## config.mk

```make
export PLATFORM = asap7
export DESIGN_NAME = sm_display_scan
export DESIGN_NICKNAME = d
export VERILOG_FILES = /design/src/rtl/sm_display_scan_pkg.sv /design/src/rtl/sm_display_scan_bin2bcd_seq.sv /design/src/rtl/sm_display_scan.sv
export SDC_FILE = /design/constraint.sdc
export NUM_CORES = 1
export LEC_CHECK = 0
export BUFFER_PORTS_ARGS = -buffer_cell BUFx4_ASAP7_75t_R
export CORE_ASPECT_RATIO = 1.4
export CORE_MARGIN = 2.5
export CORE_UTILIZATION = 40
export CORNER = TC
export DETAILED_ROUTE_END_ITERATION = 8
export HOLD_SLACK_MARGIN = 5.0
export PLACE_DENSITY_LB_ADDON = 0.2
export RECOVER_POWER = 50
export SLEW_MARGIN = 15
export SYNTH_ARGS = -nofsm -noshare
export SYNTH_HDL_FRONTEND = slang
export SYNTH_SLANG_ARGS = --single-unit
```

## constraint.sdc

```tcl
# times in ps, capacitances in fF
create_clock -name clk -period 361 [get_ports clk]
set_input_delay 54.15 -clock clk [delete_from_list [all_inputs] [get_ports clk]]
set_output_delay 54.15 -clock clk [all_outputs]
set_load 1 [all_outputs]
```

## src/rtl/sm_display_scan_pkg.sv

```systemverilog
// sm_display_scan_pkg: segment codes, conversion FSM states and BCD helpers for the display stage
package sm_display_scan_pkg;
  typedef enum logic [1:0] {CONV_IDLE, CONV_LOAD, CONV_SHIFT, CONV_DONE} conv_state_t;
  localparam logic [6:0] SEG_BLANK = 7'b1111111;
  localparam logic [6:0] SEG_MINUS = 7'b1111110;
  localparam logic [6:0] SEG_0 = 7'b0000001;
  localparam logic [6:0] SEG_1 = 7'b1001111;
  localparam logic [6:0] SEG_2 = 7'b0010010;
  localparam logic [6:0] SEG_3 = 7'b0000110;
  localparam logic [6:0] SEG_4 = 7'b1001100;
  localparam logic [6:0] SEG_5 = 7'b0100100;
  localparam logic [6:0] SEG_6 = 7'b0100000;
  localparam logic [6:0] SEG_7 = 7'b0001111;
  localparam logic [6:0] SEG_8 = 7'b0000000;
  localparam logic [6:0] SEG_9 = 7'b0000100;
  function automatic logic [6:0] seg_digit(input logic [3:0] d);
    case (d)
      4'd0: return SEG_0;
      4'd1: return SEG_1;
      4'd2: return SEG_2;
      4'd3: return SEG_3;
      4'd4: return SEG_4;
      4'd5: return SEG_5;
      4'd6: return SEG_6;
      4'd7: return SEG_7;
      4'd8: return SEG_8;
      4'd9: return SEG_9;
      default: return SEG_BLANK;
    endcase
  endfunction
  function automatic logic [3:0] add3(input logic [3:0] n);
    return n >= 4'd5 ? n + 4'd3 : n;
  endfunction
endpackage

```

## src/rtl/sm_display_scan_bin2bcd_seq.sv

```systemverilog
// bin2bcd_seq: sequential double-dabble converter, one shift per cycle with start/busy/done handshake
module bin2bcd_seq
  import sm_display_scan_pkg::*;
#(
  parameter int MAG_W = 8
) (
  input  logic             clk,
  input  logic             reset,
  input  logic             start,
  input  logic [MAG_W-1:0] bin,
  output logic             busy,
  output logic             load,
  output logic             done,
  output logic [11:0]      bcd
);
  localparam int CW = $clog2(MAG_W + 1);
  conv_state_t state, state_nxt;
  logic [MAG_W-1:0] sr;
  logic [CW-1:0] cnt;
  logic [11:0] adj;
  always_ff @(posedge clk or negedge reset)
    if (!reset) state <= CONV_IDLE;
    else state <= state_nxt;
  always_comb begin
    state_nxt = state == CONV_IDLE  ? (start ? CONV_LOAD : CONV_IDLE) :
                state == CONV_LOAD  ? CONV_SHIFT :
                state == CONV_SHIFT ? (cnt == CW'(MAG_W - 1) ? CONV_DONE : CONV_SHIFT) :
                CONV_IDLE;
    busy = state != CONV_IDLE;
    load = state == CONV_LOAD;
    done = state == CONV_DONE;
    adj  = {add3(bcd[11:8]), add3(bcd[7:4]), add3(bcd[3:0])};
  end
  // adjust-then-shift moves the next binary bit into the BCD units nibble
  always_ff @(posedge clk or negedge reset)
    if (!reset) begin
      sr  <= '0;
      bcd <= '0;
      cnt <= '0;
    end else if (load) begin
      sr  <= bin;
      bcd <= '0;
      cnt <= '0;
    end else if (state == CONV_SHIFT) begin
      {bcd, sr} <= {adj[10:0], sr, 1'b0};
      cnt <= cnt + CW'(1);
    end
endmodule

```

## src/rtl/sm_display_scan.sv

```systemverilog
// sm_display_scan: converts sign/magnitude to BCD and multiplexes it onto a 4-digit common-anode display
module sm_display_scan
  import sm_display_scan_pkg::*;
#(
  parameter int MAG_W          = 8,
  parameter int REFRESH_CYCLES = 100_000
) (
  input  logic             clk,
  input  logic             reset,
  input  logic [MAG_W-1:0] mag,
  input  logic             sign,
  output logic [0:6]       seg,
  output logic [3:0]       an
);
  localparam int RW = $clog2(REFRESH_CYCLES + 1);
  logic [MAG_W:0] last;
  logic pending, start, busy, load, done;
  logic [11:0] bcd;
  logic [6:0] disp [4];
  logic [RW-1:0] rcnt;
  logic [1:0] idx;
  assign start = !busy && (pending || {sign, mag} != last);
  bin2bcd_seq #(.MAG_W(MAG_W)) u_conv (
    .clk(clk), .reset(reset), .start(start), .bin(mag),
    .busy(busy), .load(load), .done(done), .bcd(bcd)
  );
  always_ff @(posedge clk or negedge reset)
    if (!reset) begin
      last    <= '0;
      pending <= 1'b1;
    end else if (load) begin
      last    <= {sign, mag};
      pending <= 1'b0;
    end
  // all four slots update together so a frame never mixes two values
  always_ff @(posedge clk or negedge reset)
    if (!reset) begin
      for (int i = 0; i < 4; i++) disp[i] <= SEG_BLANK;
    end else if (done) begin
      disp[0] <= seg_digit(bcd[3:0]);
      disp[1] <= bcd[11:4] == 8'd0 ? SEG_BLANK : seg_digit(bcd[7:4]);
      disp[2] <= bcd[11:8] == 4'd0 ? SEG_BLANK : seg_digit(bcd[11:8]);
      disp[3] <= last[MAG_W] && bcd != 12'd0 ? SEG_MINUS : SEG_BLANK;
    end
  always_ff @(posedge clk or negedge reset)
    if (!reset) begin
      rcnt <= '0;
      idx  <= '0;
      an   <= 4'b1111;
      seg  <= SEG_BLANK;
    end else begin
      rcnt <= rcnt == RW'(REFRESH_CYCLES - 1) ? '0 : rcnt + RW'(1);
      idx  <= rcnt == RW'(REFRESH_CYCLES - 1) ? idx + 2'd1 : idx;
      an   <= ~(4'b0001 << idx);
      seg  <= disp[idx];
    end
endmodule
```

==> results of run 1 <==
-- stage by stage --
stage	setup WS, ps	instances
after CTS	61.91	696
after global routing	55.21	696
after floorplan	78.16	560
final	60.71	696
after detailed placement	65.00	680
after global placement	70.13	680
-- cell usage after synthesis, drive strengths merged (3+ instances only) --
library cell and number:
OA21 17, OR2 11, AND3 23, AND4 4
OA211 18, OR4 4, XNOR2 14, OAI21 15
DFFASRHQN 88, AO21 62, INV 48, AO22 3
AND2 21, BUF 31, AOI22 7, XOR2 12
NOR2 21, OAI22 6, AOI21 18, OR3 11
AO32 7, NAND2 24, OR5 3
-- sequential cells by signal (all words and copies together), names as in the netlist --
signal and cells:
u_conv.state 2, u_conv.bcd 12, u_conv.cnt 4, seg 7
last 9, an 4, rcnt 17, u_conv.sr 8
disp 22, pending 1, idx 2
-- cell type report --
type | count | share of cell area, %
Multi-Input combinational cell | 305 | 40.03
Tap cell | 114 | 4.171
Sequential cell | 88 | 41.86
Timing Repair Buffer | 37 | 4.446
Inverter | 48 | 2.653
Clock buffer | 9 | 1.153
Clock inverter | 7 | 0.8599
Tie cell | 88 | 4.830
-- layer usage --
| layer | track usage, % | share of wire [%] |
|---|---|---|
| M4 | 1.504 | 7.6 |
| M2 | 9.050 | 36 |
| M7 | 0 | 0 |
| M3 | 9.812 | 55 |
| M5 | 1.027 | 1.3 |
| M6 | 0 | 0 |
-- kinds of logic after synthesis --
group                  after synthesis  synth area share [%]
XOR/XNOR                            26                 6.003
buffers and inverters               79                 6.317
flip-flops                          88                 47.86
AO/OA/AOI/OAI                      155                 23.68
AND/OR/NAND/NOR                    124                 16.08
other                                1               0.06275
-- where the power goes --
part	internal, W	switching, W	total, W
registers	0.000399	0.0000999	0.000499
logic	0.000360	0.000345	0.000705
clock network	0.0000567	0.000109	0.000165
total	0.000816	0.000553	0.00137
-- final timing paths --
| path | to | cells after the start | slack [ps] |
|---|---|---|---|
| worst max-delay path | rcnt[16]$_DFF_PN0_ | 5 | 61 |
| worst min-delay path | last[4]$_DFFE_PN0P_ | 2 | 14 |
| worst max register to register | rcnt[16]$_DFF_PN0_ | 5 | 61 |
| worst min register to register | disp[13]$_DFFE_PN1P_ | 1 | 55 |
| max in group asynchronous | rcnt[6]$_DFF_PN0_ | 2 | 123 |
| min in group asynchronous | u_conv.bcd[7]$_DFFE_PN0P_ | 1 | 64 |
==> flow_metrics.env, run 1 <==
export IMPL_critPathArrivalTime_ps=353
export IMPL_core_um2=170.4
export IMPL_report_final_slew_viol_count=71
export IMPL_cts_setup_buffers=0
export IMPL_yosysWarningCount=1
export IMPL_wire_per_inst_um=1.741
export IMPL_maxSlewHeadroom_pct=-16.64
export IMPL_grt_pass1_vias=4071
export IMPL_htreeDepth=3
export IMPL_via_count=4365
export IMPL_async_reset_ff_share_pct=100.0
export IMPL_die_h_um=20.62
export IMPL_cp_num_buf_inv=0
export IMPL_clockBufferDepth=2
export IMPL_r2r_start="rcnt[1]$_DFF_PN0_"
export IMPL_die_x_um=16.16
export IMPL_drc_errors=0
export IMPL_clk_pin_slew_ps=30
export IMPL_multi_input_area_um2=31.90
export IMPL_vdd_drop_max_v=0.004955
export IMPL_syn_to_final_growth_pct=14.33
export IMPL_routed_wl_um=1212
export IMPL_synth_top_area_share_pct=47.86
export IMPL_stdcell_area_um2=79.69
export IMPL_synth_seq_cells=88
export IMPL_dpl_instance_area_um2=78.15
export IMPL_hold_viol_final=0
export IMPL_yosys_area_top_type="DFFASRHQNx1"
export IMPL_synth_cell_types=31
export IMPL_setup_violations=0
export IMPL_startpoint="rcnt[1]$_DFF_PN0_"
export IMPL_hpwl_um=910.2
export IMPL_netlist_area_um2=69.71
export IMPL_power_w=0.001370
export IMPL_yosys_most_used_dff="DFFASRHQNx1"
export IMPL_hold_ws_ps=13.83
export IMPL_drive_above_1_share_pct=25.09
export IMPL_viasPerCell=6.272
export IMPL_layout_common_cells="88 x DFFASRHQNx1, 88 x TIEHIx1, 62 x AO21x1"
export IMPL_yosysSeqAreaShare_pct=47.86
export IMPL_maxCapViolations=0
export IMPL_postSynthCellCount=473
export IMPL_cts_sinks=88
export IMPL_end_kind="register"
export IMPL_finalCritPeriodShare_pct=83.18
export IMPL_avgSynthCellArea_um2=0.1474
export IMPL_violations="slew limit"
export IMPL_final_antenna_net_count=0
export IMPL_synth_area_leaders="DFFASRHQNx1 48%, AO21x1 7.8%, BUFx2 3.0%"
export IMPL_slowest_stage="DFFASRHQNx1"
export IMPL_cts_hold_buf=0
export IMPL_rows=57
export IMPL_routed_wl_m4_um=92
export IMPL_cts_buffers=9
export IMPL_finalSetupTns_ps=0
export IMPL_die_area_um2=333.1
export IMPL_drt_iter0_drc=140
export IMPL_grt_pass1_wl_um=1995
export IMPL_regArea_um2=33.36
export IMPL_worst_slew_pin_transition_ps=373.2
export IMPL_grtUsageTotal_pct=4.440
export IMPL_critical_path_max_stage_delay_ps=77
export IMPL_gp_congestion=0.5498
export IMPL_period_needed_ps=300.3
export IMPL_worstPathRequired_ps=414
export IMPL_cts_tree="built"
export IMPL_grt_max_degree=71
export IMPL_port_buffer_count=21
export IMPL_crit_family="simple AND/OR/NAND/NOR gates"
export IMPL_post_route_util_pct=46.78
export IMPL_criticalPathCategory="register to register"
export IMPL_status="finished with violations"
export IMPL_hp_start="mag[4]"
export IMPL_start_kind="register"
export IMPL_crit_chain="OR5x1, OR3x1, OR4x1, XNOR2x1, AND2x4"
export IMPL_p_leak_nw=54.20
export IMPL_route_m3_wl_um=668
export IMPL_fill_cells=888
export IMPL_hold_class="input pin to register"
export IMPL_wl_m2_um=434
export IMPL_fin_skew_ps=5.453
export IMPL_drtPass1Iterations=3
export IMPL_start_util_pct=40.92
export IMPL_fmaxAchievable_mhz=3330
export IMPL_antenna_cells=0
export IMPL_clock_latency_ps=66
export IMPL_power_density_mw_per_mm2=17190
export IMPL_grt_ovfl_total=0
export IMPL_cts_resized=0
export IMPL_grt_setup_unrepaired="false"
export IMPL_root_buffer="BUFx4"
export IMPL_path_max_fanout=7
export IMPL_nets=588
export IMPL_ioPinCount=22
Power figures use the tool's default switching activity.
==> run 2, diff against run 1 <==
- ABC_AREA: unset -> 1
- clock period: 361 -> 270 ps (I/O delays scaled with it)
==> run 2 against run 1 <==
Net effect:
- the run now ends clean
- count of clock-buffer cells in the layout increased by 5
- clock power rose by 47%
- sequential share of layout area rose by 0.57 points
- die area fell by 2.5%
- global-route usage shrank 0.21 points
- synthesized cell count is 6.6% lower
- final cell count shrank 1.9%
- highest routed layer unchanged
- via count is 7.1% lower
==> flow_metrics.env, run 2 <==
export IMPL_yosysMostFrequentCell="DFFASRHQNx1"
export IMPL_finalCritPeriodShare_pct=91.73
export IMPL_r2r_setup_slack_ps=22
export IMPL_htreeDepth=3
export IMPL_synth_cell_types=34
export IMPL_synth_area_leaders="DFFASRHQNx1 50%, INVx1 5.2%, AOI22x1 4.8%"
export IMPL_clockBufferDepth=2
export IMPL_yosys_area_top_type="DFFASRHQNx1"
export IMPL_clock_latency_ps=65
export IMPL_cts_resized=0
export IMPL_report_final_slew_viol_count=0
export IMPL_hold_class="input pin to register"
export IMPL_regMostFlops="disp"
export IMPL_worstPathRequired_ps=316
export IMPL_syn_to_final_growth_pct=16.84
export IMPL_layout_common_cells="88 x DFFASRHQNx1, 88 x TIEHIx1, 80 x INVx1"
export IMPL_grt_max_degree=43
export IMPL_dp_slack_ps=26.66
export IMPL_criticalPathCategory="register to register"
export IMPL_grt_setup_unrepaired="false"
export IMPL_period_needed_ps=247.7
export IMPL_cts_buffers=9
export IMPL_grt_pass1_wl_um=1849
export IMPL_critical_path_max_stage_delay_ps=70
export IMPL_gp_congestion=0.5352
export IMPL_fin_skew_ps=5.419
export IMPL_maxCapViolations=0
export IMPL_grtUsageTotal_pct=4.229
export IMPL_wire_per_inst_um=1.615
export IMPL_drtPass1Iterations=4
export IMPL_fmaxAchievable_mhz=4038
export IMPL_async_reset_ff_share_pct=100.0
export IMPL_start_kind="register"
export IMPL_fin_ws_ps=22.33
export IMPL_yosysSeqAreaShare_pct=49.58
export IMPL_drt_iter0_drc=93
export IMPL_r2r_start="rcnt[0]$_DFF_PN0_"
export IMPL_antenna_cells=0
export IMPL_root_buffer="BUFx4"
export IMPL_die_h_um=20.35
export IMPL_regArea_um2=33.36
export IMPL_critPathArrivalTime_ps=293
export IMPL_path_common_cell="NAND2x2"
export IMPL_die_x_um=15.96
export IMPL_fill_cells=890
export IMPL_start_util_pct=40.80
export IMPL_grt_ovfl_total=0
export IMPL_stdcell_area_um2=78.62
export IMPL_grt_pass1_vias=3873
export IMPL_cts_tree="built"
export IMPL_port_buffer_count=21
export IMPL_status="finished, final reports clean"
export IMPL_netlist_top_cells_count="88 x DFFASRHQNx1, 80 x INVx1, 33 x NAND2x1, 29 x AO21x1, 23 x NOR2x1"
export IMPL_final_cells=683
export IMPL_cts_setup_buffers=0
export IMPL_vdd_drop_max_v=0.007773
export IMPL_synth_seq_cells=88
export IMPL_largest_reg_flops=22
export IMPL_final_antenna_net_count=0
export IMPL_clk_pin_slew_ps=25
export IMPL_dp_cells=665
export IMPL_path_max_fanout=7
export IMPL_drc_errors=0
export IMPL_end_kind="register"
export IMPL_dpl_instance_area_um2=76.76
export IMPL_setup_violations=0
export IMPL_reg_top3="disp x22, rcnt x17, u_conv.bcd x12"
export IMPL_hpwl_um=868.1
export IMPL_ioPinCount=22
export IMPL_via_count=4053
export IMPL_hp_start="sign"
export IMPL_cts_hold_buf=3
export IMPL_viasPerCell=5.934
export IMPL_die_area_um2=324.7
export IMPL_synth_top_area_share_pct=49.58
export IMPL_finalSetupTns_ps=0
export IMPL_nets=578
export IMPL_rows=56
export IMPL_avgSynthCellArea_um2=0.1522
export IMPL_multi_input_area_um2=28.62
export IMPL_routed_wl_um=1103
export IMPL_postSynthCellCount=442
export IMPL_yosys_most_used_dff="DFFASRHQNx1"
export IMPL_hold_viol_final=0
export IMPL_yosysWarningCount=1
export IMPL_power_density_mw_per_mm2=19140
export IMPL_p_leak_nw=54.26
export IMPL_crit_chain="NOR2x1, NAND2x2, NOR2x2, NAND2x2, AND3x2"
export IMPL_slowest_stage="DFFASRHQNx1"
export IMPL_startpoint="rcnt[0]$_DFF_PN0_"
export IMPL_post_route_util_pct=47.67
export IMPL_maxSlewHeadroom_pct=25.10
export IMPL_drive_above_1_share_pct=22.07
export IMPL_netlist_area_um2=67.29
export IMPL_core_um2=164.9
export IMPL_worst_slew_pin_transition_ps=239.7
export IMPL_cts_sinks=88
[run 2: changes by cell type after synthesis, moves of 10 or more]
| cell | delta |
|---|---|
| AO21x1 | -33 |
| INVx1 | +33 |
| BUFx2 | -29 |
| OA211x2 | -18 |
| AOI22x1 | +15 |
| AO221x1 | +12 |
| OR2x2 | -10 |
| XNOR2x2 | -10 |
[run 2: worst max-delay path: cells and delay by family (launching register included)]
kind / cells / cell delay, ps
flip-flops: 1 / 70
AND/OR/NAND/NOR: 5 / 157
[run 2: per-layer routing]
layer	up-vias	wire length (µm)	GRT usage (%)
M3	143	590	9.248
M4	16	67	1.299
M1	1597	-	-
M6	0	0	0
M7	-	0	0
M5	0	19	1.217
M2	2297	425	8.679
[run 2: cells by family (layout without fill, tap and decap cells)]
kind of cell / count (synthesis) / in the layout / share of synthesized area, %
buffers and inverters: 100 / 142 / 7.736
other: 1 / 88 / 0.06501
and+or+nand+nor: 127 / 127 / 19.07
DFF: 88 / 88 / 49.58
AOI/OAI and AO/OA: 104 / 104 / 18.27
xor gates and xnor gates: 22 / 22 / 5.287
[run 2: through the flow]
step | hold WS (ps) | total power (W)
global placement | 56.17 | 0.001271
finish | 19.52 | 0.001505
CTS | 10.85 | 0.001518
floorplan | 13.83 | 0.001159
detailed placement | 57.20 | 0.001278
global route | 14.98 | 0.001568
[run 2: path summary, 6_finish.rpt]
| check | endpoint | cells after the start |
|---|---|---|
| worst max-delay path | rcnt[9]$_DFF_PN0_ | 5 |
| worst min register to register | rcnt[0]$_DFF_PN0_ | 0 |
| worst min-delay path | last[8]$_DFFE_PN0P_ | 3 |
| worst max register to register | rcnt[9]$_DFF_PN0_ | 5 |
| min in group asynchronous | rcnt[15]$_DFF_PN0_ | 2 |
| max in group asynchronous | last[0]$_DFFE_PN0P_ | 3 |
[run 2: area by class of cell]
type / count / area share (%)
clock buffer: 14 / 2.226
inverter: 87 / 5.026
tie: 88 / 4.896
timing repair buffer: 40 / 4.748
tap: 112 / 4.154
clock inverter: 1 / 0.1113
multi-input combinational: 253 / 36.41
sequential: 88 / 42.43
[run 2: power by group]
group          switching [W]  total, W  internal, W
Combinational       0.000362  0.000673     0.000312
Clock               0.000121  0.000242     0.000121
Sequential         0.0000964  0.000590     0.000493
